### config.mk
export PLATFORM = ihp-sg13g2
export DESIGN_NAME = fir_decim_out_flat
export DESIGN_NICKNAME = d
export VERILOG_FILES = /design/src/rtl/fir_decim_out_if.sv /design/src/rtl/fir_decim_out.sv /design/src/flat_wrapper.sv
export SDC_FILE = /design/constraint.sdc
export NUM_CORES = 1
export LEC_CHECK = 0
export BUFFER_PORTS_ARGS = -buffer_cell sg13g2_buf_2
export CAP_MARGIN = 20
export CORE_MARGIN = 20
export CORE_UTILIZATION = 61
export DETAILED_ROUTE_END_ITERATION = 16
export PLACE_DENSITY = 0.95
export SLEW_MARGIN = 20
export SYNTH_ARGS = -nofsm -noshare
export SYNTH_HDL_FRONTEND = slang
export SYNTH_SLANG_ARGS = --single-unit
### constraint.sdc
create_clock -name clk -period 3.1 [get_ports clk]
set_input_delay 0.155 -clock clk [delete_from_list [all_inputs] [get_ports clk]]
set_output_delay 0.155 -clock clk [all_outputs]
set_load 0.02 [all_outputs]
### src/rtl/fir_decim_out_if.sv
// fir_decim_out_if: filter-side input, consumer-side output and status of the FIR output stage
interface fir_decim_out_if #(
  parameter int IN_W  = 18,
  parameter int OUT_W = 8,
  parameter int DEPTH = 4
);
  logic                     clear;
  logic                     in_valid;
  logic [IN_W-1:0]          in_data;
  logic                     out_valid;
  logic                     out_ready;
  logic [OUT_W-1:0]         out_data;
  logic [$clog2(DEPTH):0]   level;
  logic                     overflow;
  logic                     sat_pulse;
  modport master (
    output clear, in_valid, in_data, out_ready,
    input  out_valid, out_data, level, overflow, sat_pulse
  );
  modport slave (
    input  clear, in_valid, in_data, out_ready,
    output out_valid, out_data, level, overflow, sat_pulse
  );
endinterface

### src/rtl/fir_decim_out.sv
// fir_decim_out: decimate, round/shift/saturate FIR results and buffer them in a show-ahead FIFO
module fir_decim_out #(
  parameter int IN_W  = 18,
  parameter int OUT_W = 8,
  parameter int DECIM = 2,
  parameter int SHIFT = 3,
  parameter int DEPTH = 4
) (
  input logic             clk,
  input logic             rst,
  fir_decim_out_if.slave  bus
);
  localparam int PW = DECIM > 1 ? $clog2(DECIM) : 1;
  localparam int AW = $clog2(DEPTH);
  localparam int LW = AW + 1;
  localparam logic [IN_W:0] RND = SHIFT > 0 ? (IN_W+1)'(1) << (SHIFT > 0 ? SHIFT - 1 : 0) : '0;
  logic [PW-1:0]    r_phase;
  logic             r_stg_v;
  logic             r_stg_sat;
  logic [OUT_W-1:0] r_stg_d;
  logic [OUT_W-1:0] r_mem [DEPTH];
  logic [AW-1:0]    r_wr;
  logic [AW-1:0]    r_rd;
  logic [LW-1:0]    r_level;
  logic             r_ovf;
  logic             r_sat;
  logic [IN_W:0]    w_r;
  logic             w_sat;
  logic             w_keep;
  logic             w_empty;
  logic             w_full;
  logic             w_rd;
  logic             w_wr;
  // one extra bit keeps the rounding add from wrapping
  always_comb begin
    w_r     = ({1'b0, bus.in_data} + RND) >> SHIFT;
    w_sat   = |w_r[IN_W:OUT_W];
    w_keep  = bus.in_valid & (r_phase == '0);
    w_empty = r_level == '0;
    w_full  = r_level == LW'(DEPTH);
    w_rd    = ~w_empty & bus.out_ready;
    w_wr    = r_stg_v & (~w_full | w_rd);
  end
  always_ff @(posedge clk or posedge rst) begin
    if (rst) begin
      r_phase   <= '0;
      r_stg_v   <= 1'b0;
      r_stg_sat <= 1'b0;
      r_stg_d   <= '0;
      r_wr      <= '0;
      r_rd      <= '0;
      r_level   <= '0;
      r_ovf     <= 1'b0;
      r_sat     <= 1'b0;
    end else if (bus.clear) begin
      r_phase   <= '0;
      r_stg_v   <= 1'b0;
      r_stg_sat <= 1'b0;
      r_stg_d   <= '0;
      r_wr      <= '0;
      r_rd      <= '0;
      r_level   <= '0;
      r_ovf     <= 1'b0;
      r_sat     <= 1'b0;
    end else begin
      if (bus.in_valid) r_phase <= r_phase == PW'(DECIM - 1) ? '0 : r_phase + 1'b1;
      r_stg_v <= w_keep;
      if (w_keep) begin
        r_stg_d   <= w_sat ? '1 : w_r[OUT_W-1:0];
        r_stg_sat <= w_sat;
      end
      if (w_wr) r_wr <= r_wr + 1'b1;
      if (w_rd) r_rd <= r_rd + 1'b1;
      r_level <= r_level + LW'(w_wr) - LW'(w_rd);
      if (r_stg_v & ~w_wr) r_ovf <= 1'b1;
      r_sat <= w_wr & r_stg_sat;
    end
  end
  always_ff @(posedge clk)
    if (w_wr & ~bus.clear) r_mem[r_wr] <= r_stg_d;
  assign bus.out_valid = ~w_empty;
  assign bus.out_data  = w_empty ? '0 : r_mem[r_rd];
  assign bus.level     = r_level;
  assign bus.overflow  = r_ovf;
  assign bus.sat_pulse = r_sat;
endmodule
### src/flat_wrapper.sv
// flat-port wrapper written by rule: the top's interface ports become plain ports
module fir_decim_out_flat 
#(
  parameter int IN_W  = 18,
  parameter int OUT_W = 8,
  parameter int DECIM = 2,
  parameter int SHIFT = 3,
  parameter int DEPTH = 4
)
  (clk, rst, bus_clear, bus_in_valid, bus_in_data, bus_out_ready, bus_out_valid, bus_out_data, bus_level, bus_overflow, bus_sat_pulse);
  fir_decim_out_if #(.IN_W(IN_W), .OUT_W(OUT_W), .DEPTH(DEPTH)) bus_i ();
  input logic clk;
  input logic rst;
  input wire logic [$bits(bus_i.clear)-1:0] bus_clear;
  input wire logic [$bits(bus_i.in_valid)-1:0] bus_in_valid;
  input wire logic [$bits(bus_i.in_data)-1:0] bus_in_data;
  input wire logic [$bits(bus_i.out_ready)-1:0] bus_out_ready;
  output wire logic [$bits(bus_i.out_valid)-1:0] bus_out_valid;
  output wire logic [$bits(bus_i.out_data)-1:0] bus_out_data;
  output wire logic [$bits(bus_i.level)-1:0] bus_level;
  output wire logic [$bits(bus_i.overflow)-1:0] bus_overflow;
  output wire logic [$bits(bus_i.sat_pulse)-1:0] bus_sat_pulse;
  assign bus_i.clear = bus_clear;
  assign bus_i.in_valid = bus_in_valid;
  assign bus_i.in_data = bus_in_data;
  assign bus_i.out_ready = bus_out_ready;
  assign bus_out_valid = bus_i.out_valid;
  assign bus_out_data = bus_i.out_data;
  assign bus_level = bus_i.level;
  assign bus_overflow = bus_i.overflow;
  assign bus_sat_pulse = bus_i.sat_pulse;
  fir_decim_out #(.IN_W(IN_W), .OUT_W(OUT_W), .DECIM(DECIM), .SHIFT(SHIFT), .DEPTH(DEPTH)) u_core (.clk(clk), .rst(rst), .bus(bus_i));
endmodule
### ihp-sg13g2_excerpts/config.mk
# Excerpt of ihp-sg13g2/config.mk
# The design's config.mk overrides what is set with ?=.
export DONT_USE_CELLS += \
sg13g2_lgcp_1 \
sg13g2_sighold \
sg13g2_slgcp_1 \
sg13g2_dfrbp_2
export CORE_MARGIN ?= 17.5
export PLACE_DENSITY ?= 0.65
export MIN_ROUTING_LAYER    ?= Metal2
export MAX_ROUTING_LAYER    ?= Metal5
### ihp-sg13g2_excerpts/tech.lef
# Excerpt of ihp-sg13g2/lef/sg13g2_tech.lef
LAYER Metal1
  TYPE ROUTING ;
  DIRECTION HORIZONTAL ;
  PITCH 0.42 ;
  WIDTH 0.16 ;
END Metal1
LAYER Metal2
  TYPE ROUTING ;
  DIRECTION VERTICAL ;
  PITCH 0.48 ;
  WIDTH 0.20 ;
END Metal2
LAYER Metal3
  TYPE ROUTING ;
  DIRECTION HORIZONTAL ;
  PITCH 0.42 ;
  WIDTH 0.20 ;
END Metal3
LAYER Metal4
  TYPE ROUTING ;
  DIRECTION VERTICAL ;
  PITCH 0.48 ;
  WIDTH 0.20 ;
END Metal4
LAYER Metal5
  TYPE ROUTING ;
  DIRECTION HORIZONTAL ;
  PITCH 0.42 ;
  WIDTH 0.20 ;
END Metal5
# Excerpt of ihp-sg13g2/lef/sg13g2_stdcell.lef
SITE CoreSite
  CLASS CORE ;
  SIZE 0.48 BY 3.78 ;
END CoreSite
### ihp-sg13g2_excerpts/setRC.tcl
# Excerpt of ihp-sg13g2/setRC.tcl
# Resistance in kohm and capacitance in pF, per um of wire. Final timing uses extracted values instead.
set_layer_rc -layer Metal2 -resistance 2.53519E-03 -capacitance 1.69121E-04
set_layer_rc -layer Metal3 -resistance 1.54329E-03 -capacitance 1.82832E-04
set_layer_rc -layer Metal4 -resistance 6.31424E-04 -capacitance 1.66454E-04
set_layer_rc -layer Metal5 -resistance 6.84051E-04 -capacitance 8.57431E-05
set_wire_rc -signal -resistance 2.07259E-03 -capacitance 1.73072E-04
set_wire_rc -clock -resistance 2.48603E-03 -capacitance 1.44812E-04
### ihp-sg13g2_excerpts/cells.lib
/* An excerpt, not the whole library; the values are those that the flow read. Cells: for some kinds
   of gate, the type with the most instances after synthesis of the first run. Some cells of the
   worst setup path after synthesis of the first run are included. Some of that path's arcs have
   their delay table, in full. Where several tables fit an arc's edges, the slowest sets its delay;
   tables that set no delay on this path are left out. Everything else is left out. */
/* ihp-sg13g2/lib/sg13g2_stdcell_typ_1p20V_25C.lib */
library (sg13g2_stdcell_typ_1p20V_25C) {
  delay_model : table_lookup;
  capacitive_load_unit (1,pf);
  leakage_power_unit : "1pW";
  time_unit : "1ns";
  voltage_unit : "1V";
  nom_temperature : 25;
  nom_voltage : 1.2;
  operating_conditions (sg13g2_stdcell_typ_1p20V_25C) {
    process : 1;
    temperature : 25;
    voltage : 1.2;
  }
  lu_table_template (TIMING_DELAY_7x7ds1) {
    variable_1 : input_net_transition;
    variable_2 : total_output_net_capacitance;
  }
  cell (sg13g2_dfrbpq_1) {
    area : 48.9888;
    cell_leakage_power : 510.516;
    pin (Q) {
      direction : "output";
      function : "IQ";
      max_capacitance : 0.3;
      timing () {
        related_pin : "CLK";
        timing_sense : non_unate;
        timing_type : rising_edge;
        cell_rise (TIMING_DELAY_7x7ds1) {
          index_1 ("0.0186, 0.0966, 0.174, 0.3294, 0.6408, 1.263, 2.5074");
          index_2 ("0.001, 0.0234, 0.039, 0.0648, 0.108, 0.18, 0.3");
          values ( \
            "0.156312, 0.221556, 0.264872, 0.336742, 0.456284, 0.655461, 0.98727", \
            "0.193883, 0.259702, 0.303134, 0.374646, 0.494267, 0.693571, 1.02603", \
            "0.219552, 0.28525, 0.328671, 0.400172, 0.519756, 0.718981, 1.05283", \
            "0.258003, 0.323679, 0.367198, 0.438686, 0.558207, 0.75734, 1.0894", \
            "0.313349, 0.378983, 0.422406, 0.494019, 0.613563, 0.812697, 1.14462", \
            "0.389671, 0.455303, 0.498808, 0.570266, 0.689911, 0.889149, 1.22102", \
            "0.492522, 0.55849, 0.601935, 0.673454, 0.793027, 0.992345, 1.32417" \
          );
        }
      }
    }
    pin (CLK) {
      direction : "input";
      capacitance : 0.00276968;
    }
    pin (D) {
      direction : "input";
      capacitance : 0.00141962;
    }
    pin (RESET_B) {
      direction : "input";
      capacitance : 0.00508666;
    }
    ff (IQ,IQN) {
      clear : "RESET_B'";
      clocked_on : "CLK";
      next_state : "D";
    }
  }
  cell (sg13g2_inv_1) {
    area : 5.4432;
    cell_leakage_power : 63.0032;
    pin (Y) {
      direction : "output";
      function : "!(A)";
      max_capacitance : 0.3;
    }
    pin (A) {
      direction : "input";
      capacitance : 0.00286745;
    }
  }
  cell (sg13g2_mux2_1) {
    area : 18.144;
    cell_leakage_power : 246.339;
    pin (X) {
      direction : "output";
      function : "(!S*A0)+(S*A1)";
      max_capacitance : 0.3;
      timing () {
        related_pin : "S";
        timing_sense : negative_unate;
        timing_type : combinational;
        when : "(A0 * !A1)";
        cell_fall (TIMING_DELAY_7x7ds1) {
          index_1 ("0.0186, 0.0966, 0.174, 0.3294, 0.6408, 1.263, 2.5074");
          index_2 ("0.001, 0.0234, 0.039, 0.0648, 0.108, 0.18, 0.3");
          values ( \
            "0.138607, 0.204684, 0.240811, 0.299048, 0.395457, 0.555442, 0.821987", \
            "0.171992, 0.237997, 0.274246, 0.332492, 0.428918, 0.58914, 0.855724", \
            "0.193266, 0.259153, 0.295551, 0.353757, 0.450214, 0.610351, 0.876965", \
            "0.223782, 0.289763, 0.326061, 0.384371, 0.480781, 0.640974, 0.90745", \
            "0.268417, 0.334422, 0.370815, 0.429111, 0.525507, 0.685743, 0.952196", \
            "0.330238, 0.396961, 0.433315, 0.491585, 0.588106, 0.748273, 1.01484", \
            "0.412935, 0.481315, 0.517845, 0.576458, 0.672935, 0.833431, 1.0999" \
          );
        }
      }
    }
    pin (A0) {
      direction : "input";
      capacitance : 0.00278055;
    }
    pin (A1) {
      direction : "input";
      capacitance : 0.00288461;
    }
    pin (S) {
      direction : "input";
      capacitance : 0.00505031;
    }
  }
  cell (sg13g2_o21ai_1) {
    area : 9.072;
    pin (Y) {
      direction : "output";
      function : "!((A1+A2)*B1)";
      max_capacitance : 0.3;
      timing () {
        related_pin : "A2";
        timing_sense : negative_unate;
        timing_type : combinational;
        cell_fall (TIMING_DELAY_7x7ds1) {
          index_1 ("0.0186, 0.0966, 0.174, 0.3294, 0.6408, 1.263, 2.5074");
          index_2 ("0.001, 0.0234, 0.039, 0.0648, 0.108, 0.18, 0.3");
          values ( \
            "0.0393224, 0.133673, 0.19786, 0.304057, 0.481726, 0.777599, 1.27088", \
            "0.0625656, 0.168741, 0.233757, 0.340186, 0.518086, 0.81456, 1.30742", \
            "0.0752713, 0.197652, 0.26575, 0.373535, 0.551716, 0.848064, 1.34173", \
            "0.0903018, 0.244209, 0.320506, 0.435625, 0.617644, 0.914489, 1.40805", \
            "0.105905, 0.314431, 0.408094, 0.540585, 0.739224, 1.04678, 1.54334", \
            "0.119384, 0.412472, 0.536391, 0.703169, 0.938571, 1.28172, 1.80436", \
            "0.127418, 0.532428, 0.707497, 0.935265, 1.23622, 1.65535, 2.25106" \
          );
        }
      }
    }
    pin (A1) {
      direction : "input";
      capacitance : 0.00337155;
    }
    pin (A2) {
      direction : "input";
      capacitance : 0.0033406;
    }
    pin (B1) {
      direction : "input";
      capacitance : 0.00320963;
    }
  }
}
Cells and area after synthesis of the first run, for the excerpt's cell types
{ "synth_cells_by_type": {"columns": ["lib_cell", "n", "total_area_um2"], "rows": [
  ["dfrbpq_1", 52, 2547.4],
  ["mux2_1", 33, 598.8],
  ["inv_1", 15, 81.6],
  ["o21ai_1", 7, 63.5],
  ["types not in the excerpt (29)", 100, 1300.8],
  ["all cells", 207, 4592.2]
]} }

Slew, load and delay along the worst setup path after synthesis of the first run
Ideal clock, no wire load.
{ "synth_launch": {"path_kind": "register to register", "launch_clk_at_ns": 0.0000} }
{ "synth_arcs": {"columns": ["lib_cell", "pins", "edges", "input_transition_ns", "fanout", "load_pF", "cell_delay_ns", "t_out_ns"], "rows": [
  ["dfrbpq_1", "CLK->Q", "rise->rise", 0.0000, 9, 0.0433, 0.2678, 0.2678],
  ["or2_1", "A->X", "rise->rise", 0.1830, 2, 0.0065, 0.1361, 0.4040],
  ["o21ai_1", "A2->Y", "rise->fall", 0.0422, 1, 0.0036, 0.0575, 0.4614],
  ["buf_4", "A->X", "fall->fall", 0.0478, 8, 0.0285, 0.0956, 0.5570],
  ["nor4_2", "D->Y", "fall->rise", 0.0372, 8, 0.0408, 0.3094, 0.8665],
  ["mux2_1", "S->X", "rise->fall", 0.3945, 1, 0.0014, 0.2344, 1.1009]
]} }
{ "synth_capture": {"arrival_ns": 1.1009, "required_ns": 2.9779, "setup_slack_ns": 1.8770} }

==> results of run 1 <==
## kinds of logic after synthesis
| logic type | after synthesis | synth area share [%] |
|---|---|---|
| AND/OR/NAND/NOR | 56 | 11.9 |
| flip-flops | 52 | 55.5 |
| multiplexers | 41 | 19.7 |
| AO/OA/AOI/OAI | 25 | 6.16 |
| buffers and inverters | 25 | 4.46 |
| XOR/XNOR | 7 | 2.21 |
| other | 1 | 0.158 |
## through the flow
step | area [um2] | cells | hold slack (ps) | setup WS [ps]
2_1_floorplan | 4820 | 238 | 255 | 1880
3_3_place_gp | 5100 | 275 | 269 | 1620
3_5_place_dp | 5100 | 275 | 274 | 1610
4_1_cts | 5250 | 288 | 112 | 1600
5_1_grt | 5250 | 288 | 111 | 1540
6_report | 5250 | 288 | 117 | 1620
## routing by layer
| metal | vias to the layer above | track usage (%) |
|---|---|---|
| Metal1 | 919 | - |
| Metal2 | 760 | 18.3 |
| Metal3 | 32 | 9.46 |
| Metal4 | 2 | 0 |
| Metal5 | - | 0 |
## worst max-delay path: cells and delay by family, from the launching register on
| family | cells | cell delay [ps] |
|---|---|---|
| DFF | 1 | 330 |
| and+or+nand+nor | 1 | 80 |
| muxes | 1 | 300 |
| buffers and inverters | 2 | 390 |
## registers in the layout, summed over array words and instances (netlist names)
signal	count
u_core.bus.level	3
u_core.bus.overflow	1
u_core.bus.sat_pulse	1
u_core.r_mem	32
u_core.r_phase	1
u_core.r_rd	2
u_core.r_stg_d	8
u_core.r_stg_sat	1
u_core.r_stg_v	1
u_core.r_wr	2
## layout make-up
type	instances	area share, %
tie cells	32	4.42
flip-flops and latches	52	48.5
clock inverters	4	0.415
clock buffers	9	2.49
multi-input cells	129	34.9
repair buffers	47	7.67
inverters	15	1.56
## where the power goes
| group | switching, mW | internal, mW |
|---|---|---|
| clock | 0.140 | 0.111 |
| sequential | 0.0323 | 0.994 |
| combinational | 0.0587 | 0.0837 |
| total | 0.231 | 1.19 |
## layout by cell type (no fill, tap or decap)
| cell | n |
|---|---|
| nand2b_2 | 1 |
| or4_1 | 2 |
| and2_1 | 9 |
| xnor2_1 | 4 |
| a21oi_2 | 1 |
| buf_4 | 9 |
| nand4_1 | 1 |
| o21ai_1 | 7 |
| inv_1 | 19 |
| or3_1 | 1 |
| nor2b_1 | 3 |
| a21o_1 | 1 |
| buf_1 | 13 |
| nand3_1 | 5 |
| nor4_1 | 1 |
| nor3_1 | 8 |
| xor2_1 | 3 |
| dfrbpq_1 | 52 |
| nor2_1 | 10 |
| tiehi | 32 |
| a221oi_1 | 8 |
| nand3b_1 | 1 |
| nand2_1 | 3 |
| nor3_2 | 1 |
| a22oi_1 | 2 |
| nor4_2 | 2 |
| mux4_1 | 8 |
| or2_1 | 2 |
| buf_2 | 34 |
| a21oi_1 | 6 |
| mux2_1 | 33 |
| nand2b_1 | 6 |
## worst min path at each step
stage	cells past startpoint	end	startpoint	slack (ps)
after floorplan	2	u_core.bus.sat_pulse	u_core.r_stg_sat	260
after global placement	2	u_core.bus.sat_pulse	u_core.r_stg_sat	270
after detailed placement	2	u_core.bus.sat_pulse	u_core.r_stg_sat	270
after CTS	3	u_core.r_stg_v	bus_in_valid	110
after global routing	3	u_core.r_stg_v	bus_in_valid	110
final	3	u_core.r_stg_v	bus_in_valid	120
==> out/metrics.csv, run 1 <==
metric;value;unit
drt-initial-drc-count;65;
cp.required;2940;ps
crit_slowest_cell;dfrbpq_1;
gp_congestion;0.529;
finalHoldViolations;0;
crit_fanout;6;
multi_input_area;1830;um2
tightest_slew;575;ps
fin_crit;1480;ps
drive_gt1_share;16.7;%
startpoint;u_core.r_rd[0];
cpPeakStageDelay;330;ps
tns;0;ps
postCtsSetupBuffers;0;
grt_pass1_wl;11.7;mm
fillerInstances;301;
rows;22;
synth_top_area_share;55.5;%
first_global_vias;1777;
die_width;127;um
syn_inst;207;
wire_per_inst;25.7;um
r2r_start;u_core.bus.level[2];
metal2Wirelength;4.29;mm
synth_seq_cells;52;
dpl.hpwl;5.73;mm
vias;1713;
p_leak;152;nW
dr.pass1.iters;4;
outcome;finished clean;
cts.repair.resized;0;
powerDensity;270;nW/um2
ys_types;33;
ios;37;
ant_nets;0;
grt.overflow.total;0;
cp-end-kind;primary output;
critical_path_class;register to primary output;
setup_viol;0;
reg2reg_to;u_core.r_mem[1][0];
peakVddDrop;0.00366;V
wl;7.40;mm
critical_path_arrival;1320;ps
cts_made_buffers;9;
synthTopCellsByArea;dfrbpq_1 (55%), mux2_1 (13%), mux4_1 (6.6%), a221oi_1 (2.5%), and2_1 (1.8%);
final_util;73.1;%
synth.avg_cell_area;22.2;um2
drv_slew;0;
cts_tree;done;
core_area;7190;um2
wl_metal3;2.98;mm
antenna_found_initial;0;
grt_usage;6.65;%
yosys.area.top_type;dfrbpq_1;
start_util;63.9;%
seqCellArea;2550;um2
die_y;127;um
yosysWarnings;1;
clock_sinks;52;
dr_wl_metal4;134;um
diodes;0;
clk_latency;230;ps
fin_nets;309;
taps;0;
top_layer;Metal5;
setup.worst_path.start_class;register;
hold_path_class;primary input to register;
r2r_cells;4;
io_buffers;34;
synth_seq_area_share;55.5;%
min_period_over_period;47.7;%
area_growth;14.3;%
synth_common_cells;dfrbpq_1 (52), mux2_1 (33), inv_1 (15), nor2_1 (10), and2_1 (9);
yosysMostFrequentCell;dfrbpq_1;
cts_root_buf;buf_4;
drv_fanout;0;
finalPower;1.42;mW
rsz0062_at_grt;no;
cts_hold_buffers;0;
fmax;0.676;GHz
worstPathCellList;buf_1 > mux4_1 > and2_1 > buf_2;
synth-main-ff-cell;dfrbpq_1;
clockBufferDepth;2;
cap_viol_max_count;0;
vias_per_cell;5.95;
die_area;16100;um2
grt_max_degree;9;
syn-cell-area;4590;um2
htree_levels;3;
drc;0;
clkSlewWorstSetupHoldPaths;50;ps
slew_headroom;77.1;%
clock_skew;6.77;ps
endpoint;bus_out_data[5];
reg2reg_slack;1630;ps
Power figures use the tool's default switching activity.
==> run 2: changes to the inputs <==
--- a/config.mk
+++ b/config.mk
@@ -8,9 +8,9 @@
 export BUFFER_PORTS_ARGS = -buffer_cell sg13g2_buf_2
 export CAP_MARGIN = 20
 export CORE_MARGIN = 20
-export CORE_UTILIZATION = 61
+export CORE_UTILIZATION = 51
 export DETAILED_ROUTE_END_ITERATION = 16
-export PLACE_DENSITY = 0.95
+export PLACE_DENSITY = 0.89
 export SLEW_MARGIN = 20
 export SYNTH_ARGS = -nofsm -noshare
 export SYNTH_HDL_FRONTEND = slang
==> constraint.sdc (replaced) <==
create_clock -name clk -period 1.3 [get_ports clk]
set_input_delay 0.065 -clock clk [delete_from_list [all_inputs] [get_ports clk]]
set_output_delay 0.065 -clock clk [all_outputs]
set_load 0.02 [all_outputs]
==> run 2 against run 1 <==
Cell area grew 0.90%. Routed wire length down 4.3%. Global-route usage down 0.95 points. Register-to-register slack lost 1500 ps. Sequential cell count did not move. Cell count rose by 1.4%. Die area is 13% higher. Largest cell class unchanged. Largest power group unchanged. Via count fell by 1.1%. Combinational power up 140%.
==> out/metrics.csv, run 2 (synthesis results as in run 1) <==
metric;value;unit;change
ant_nets;0;;unchanged
p_seq_share;72.4;%;about the same
multi_input_area;1830;um2;about the same
reg2reg_to;u_core.r_mem[1][0];;
p_int;2.84;mW;+140%
crit_fanout;8;;+2
outcome;finished clean;;
critical_path_class;register to primary output;;
r2r_start;u_core.bus.level[1];;
critical_path_arrival;1140;ps;-180 ps
final_util;61.7;%;-11 points
final_cell_mix;dfrbpq_1 (52), buf_2 (38), mux2_1 (33), tiehi (32), inv_1 (19);;
seqCellArea;2550;um2;unchanged
grt_pass1_wl;11.2;mm;-4.6%
wire_per_inst;24.3;um;-5.6%
cp.required;1240;ps;-1700 ps
htree_levels;3;;unchanged
drv_slew;0;;unchanged
layout_commonest_cell;dfrbpq_1;;
cp-end-kind;primary output;;
hold_path_class;primary input to register;;
finalHoldViolations;0;;unchanged
stdcell_area;5300;um2;+0.90%
r2r_cells;4;;unchanged
clock_skew;6.85;ps;+0.0820 ps
drive_gt1_share;18.2;%;+1.5 points
whs;29.6;ps;-87.6 ps
grt_max_degree;9;;unchanged
vias_per_cell;5.80;;-2.4%
endpoint;bus_out_data[1];;
largest_register_ffs;32;;unchanged
drt-initial-drc-count;118;;+82%
powerDensity;637;nW/um2;+140%
drc;0;;unchanged
setup.worst_path.start_class;register;;
min_period_over_period;92.5;%;
setup_viol;0;;unchanged
start_util;53.5;%;-10 points
dpl.cell_count;278;;+1.1%
wl;7.09;mm;-4.3%
clk_latency;230;ps;about the same
fin_crit;1200;ps;
tns;0;ps;unchanged
largest_register;u_core.r_mem;;
dpl_worst_slack;92.4;ps;-1510 ps
clkSlewWorstSetupHoldPaths;50;ps;about the same
diodes;0;;unchanged
rsz0062_at_grt;no;;
rows;24;;+9.1%
fin_nets;313;;+1.3%
cap_viol_max_count;0;;unchanged
postPlaceCellArea;5120;um2;+0.53%
die_area;18200;um2;+13%
cts_made_buffers;9;;unchanged
gp_congestion;0.543;;+2.8%
dr.pass1.iters;4;;unchanged
stdcell_count;292;;+1.4%
io_buffers;34;;unchanged
fin_ws;97.6;ps;-1520 ps
fmax;0.832;GHz;
area_growth;15.3;%;
antenna_found_initial;0;;unchanged
dr_wl_metal4;107;um;-20%
peakVddDrop;0.00578;V;+58%
cts_root_buf;buf_4;;
slew_headroom;88.2;%;+11 points
clkPwrFrac;17.6;%;about the same
clockBufferDepth;2;;unchanged
startpoint;u_core.r_rd[0];;
reg2reg_slack;110;ps;-1520 ps
finalPower;3.37;mW;+140%
taps;0;;unchanged
postCtsSetupBuffers;0;;unchanged
switching_share;15.8;%;-0.44 points
grt.overflow.total;0;;unchanged
dpl.hpwl;5.47;mm;-4.6%
hp-start;bus_in_valid;;
vias;1695;;-1.1%
metal2Wirelength;3.86;mm;-9.9%
clock_sinks;52;;unchanged
core_area;8580;um2;+19%
grt_usage;5.70;%;-0.95 points
die_width;135;um;+6.4%
combPwrFrac;10.0;%;about the same
p_leak;234;nW;+54%
cts_tree;done;;
fillerInstances;424;;+41%
drv_fanout;0;;unchanged
first_global_vias;1771;;-0.34%
power_switching;0.534;mW;+130%
wl_metal3;3.12;mm;+4.6%
die_y;135;um;+6.4%
ios;37;;unchanged
top_layer;Metal4;;
tightest_slew;297;ps;-278 ps
## run 2: worst max-delay path, stage by stage (launching register included)
cell	delay (ps)
dfrbpq_1	210
buf_2	230
mux4_1	280
and2_1	90
buf_2	100
## run 2: worst min path at each step
stage	endpoint	slack [ps]	cells past startpoint
3_3_place_gp	u_core.bus.sat_pulse	230	2
4_1_cts	u_core.r_phase	20	3
3_5_place_dp	u_core.bus.sat_pulse	230	2
2_1_floorplan	u_core.r_phase	200	2
6_report	u_core.r_phase	30	3
5_1_grt	u_core.r_phase	20	3
## run 2: layer usage
metal | GRT usage [%] | vias up
Metal3 | 8.79 | 26
Metal5 | 0 | -
Metal4 | 0 | 0
Metal2 | 14.8 | 739
Metal1 | - | 930
## run 2: area by class of cell
class,instances,share of cell area [%]
clock buffers,9,2.47
clock inverters,4,0.411
inverters,15,1.54
multi-input cells,129,34.6
flip-flops and latches,52,48.1
tie cells,32,4.39
repair buffers,51,8.46
## run 2: repair_timing
item | in CTS | in global routing
hold endpoints to repair | 2 | 0
gates resized for setup | 0 | 2
hold buffers | 1 | 0
setup endpoints to repair | 0 | 5
## run 2: power groups by stage
stage / combinational [mW] / clock [mW] / sequential, mW
finish: 0.338 / 0.593 / 2.44
global route: 0.367 / 0.658 / 2.45
CTS: 0.338 / 0.607 / 2.44
detailed placement: 0.335 / 0 / 2.47
global placement: 0.325 / 0 / 2.46
floorplan: 0.262 / 0 / 2.44
==> run 3: changes to the inputs <==
--- a/config.mk
+++ b/config.mk
@@ -11,6 +11,7 @@
 export CORE_UTILIZATION = 51
 export DETAILED_ROUTE_END_ITERATION = 16
 export PLACE_DENSITY = 0.89
+export REMOVE_ABC_BUFFERS = 1
 export SLEW_MARGIN = 20
 export SYNTH_ARGS = -nofsm -noshare
 export SYNTH_HDL_FRONTEND = slang
==> run 3 against run 2 <==
Clock power rose by 2%. Sequential power barely moved. First-iteration DRC count rose by 5.9%. Routed wire length rose by 5.9%. Largest power group unchanged. Via count rose by 3.0%. Register-to-register slack barely moved. Die area did not move. Critical path type is now register to register. Global-route usage rose by 0.49 points. Clock skew fell by 1.2 ps. Hold slack got worse by 13 ps. Largest cell class unchanged. Sequential cell count did not move.
==> out/metrics.csv, run 3 (synthesis results as in run 1) <==
metric;value;unit;change
outcome;finished clean;;
largest_register;u_core.r_mem;;
clkPwrFrac;17.8;%;+0.2 points
diodes;0;;unchanged
clk_latency;240;ps;about the same
wl;7.51;mm;+5.9%
p_seq_share;72.1;%;-0.3 points
drive_gt1_share;18.1;%;-0.062 points
grt_pass1_wl;12.1;mm;+8.6%
dpl.hpwl;5.78;mm;+5.7%
drt-initial-drc-count;125;;+5.9%
grt.overflow.total;0;;unchanged
io_buffers;34;;unchanged
cts_root_buf;buf_4;;
cp.required;1420;ps;+180 ps
critical_path_arrival;1320;ps;+180 ps
ios;37;;unchanged
power_switching;0.543;mW;+1.6%
die_area;18200;um2;unchanged
r2r_start;u_core.bus.level[0];;
final_cell_mix;dfrbpq_1 (52), buf_2 (38), mux2_1 (33), tiehi (32), inv_1 (19);;
hold_path_class;primary input to register;;
fin_nets;314;;+0.32%
finalHoldViolations;0;;unchanged
startpoint;u_core.bus.level[0];;
dr_wl_metal4;278;um;+160%
reg2reg_slack;110;ps;about the same
start_util;53.5;%;unchanged
taps;0;;unchanged
clock_skew;5.69;ps;-1.15 ps
largest_register_ffs;32;;unchanged
switching_share;16.1;%;+0.21 points
dr.pass1.iters;4;;unchanged
wl_metal3;3.29;mm;+5.6%
drc;0;;unchanged
vias_per_cell;5.96;;+2.7%
drv_fanout;0;;unchanged
gp_congestion;0.587;;+8.0%
ant_nets;0;;unchanged
tightest_slew;272;ps;-24.6 ps
powerDensity;637;nW/um2;about the same
cts_tree;done;;
cts_made_buffers;9;;unchanged
die_width;135;um;unchanged
metal2Wirelength;3.94;mm;+1.8%
drv_slew;0;;unchanged
setup.worst_path.start_class;register;;
cap_viol_max_count;0;;unchanged
core_area;8580;um2;unchanged
die_y;135;um;unchanged
peakVddDrop;0.00334;V;-42%
critical_path_class;register to register;;
min_period_over_period;91.9;%;-0.63 points
layout_commonest_cell;dfrbpq_1;;
htree_levels;3;;unchanged
first_global_vias;1865;;+5.3%
tns;0;ps;unchanged
p_leak;230;nW;-1.4%
clock_sinks;52;;unchanged
clkSlewWorstSetupHoldPaths;50;ps;about the same
p_int;2.84;mW;about the same
finalPower;3.38;mW;+0.27%
rows;24;;unchanged
crit_fanout;8;;unchanged
clockBufferDepth;2;;unchanged
setup_viol;0;;unchanged
slew_headroom;89.1;%;+0.98 points
fin_crit;1190;ps;-8.23 ps
fmax;0.837;GHz;+0.69%
grt_max_degree;9;;unchanged
vias;1746;;+3.0%
combPwrFrac;10.1;%;about the same
wire_per_inst;25.6;um;+5.5%
grt_usage;6.19;%;+0.49 points
area_growth;15.6;%;
antenna_found_initial;0;;unchanged
cp-end-kind;register;;
hp-start;bus_in_valid;;
-- run 3: cell types whose count changed in the layout (fill, tap and decap cells not counted) --
cell | before | now
or3_2 | 1 | 0
buf_4 | 9 | 10
or3_1 | 0 | 1
-- run 3: power by group through the flow --
| stage | Sequential, mW | Clock, mW | Combinational, mW |
|---|---|---|---|
| floorplan | 2.45 | 0 | 0.237 |
| global route | 2.45 | 0.674 | 0.371 |
| finish | 2.44 | 0.602 | 0.341 |
| global placement | 2.46 | 0 | 0.328 |
| CTS | 2.44 | 0.620 | 0.341 |
| detailed placement | 2.47 | 0 | 0.338 |
-- run 3: cell type report --
class,count,area [um2]
Clock buffer,9,131
Clock inverter,4,21.8
Tie cell,32,232
Fill cell,439,3270
Sequential cell,52,2550
Inverter,15,81.6
Multi-Input combinational cell,129,1830
Timing Repair Buffer,52,463
-- run 3: worst max-delay path: stages (launching register included) --
cell      delay, ps
dfrbpq_1        180
or2_1           120
o21ai_1         240
or4_1           330
mux2_1          220
-- run 3: per-stage QoR --
step | utilization, % | cells | setup WS (ps) | area, um2 | hold WS, ps
2_1_floorplan | - | 228 | 16.3 | 4690 | 118
3_3_place_gp | 59.9 | 279 | 149 | 5140 | 239
3_5_place_dp | 59.9 | 279 | 129 | 5140 | 243
4_1_cts | 61.8 | 293 | 12.0 | 5310 | 5.83
5_1_grt | 61.9 | 293 | -0.453 | 5310 | 0.359
6_report | 61.9 | 293 | 106 | 5310 | 16.2
-- run 3: repair_timing --
item / 4_1_cts / 5_1_grt
endpoints found under the hold margin: 1 / 0
hold buffers: 1 / 0
setup endpoints to repair: 0 / 7
resized for setup: 0 / 2
setup buffers: 0 / 0
-- run 3: worst paths after layout --
path	cells past startpoint	to
worst max-delay path	4	u_core.r_mem[1][1]
worst min-delay path	3	u_core.r_stg_v
worst max register to register	4	u_core.r_mem[1][1]
worst min register to register	2	u_core.bus.overflow
max in group asynchronous	3	u_core.r_wr[0]
min in group asynchronous	2	u_core.bus.level[1]
-- run 3: routing by layer --
layer / vias up / GRT usage, % / share of wire [%]
Metal5: - / 0 / 0
Metal1: 924 / - / -
Metal3: 38 / 9.76 / 44
Metal2: 784 / 15.7 / 52
Metal4: 0 / 0 / 3.7
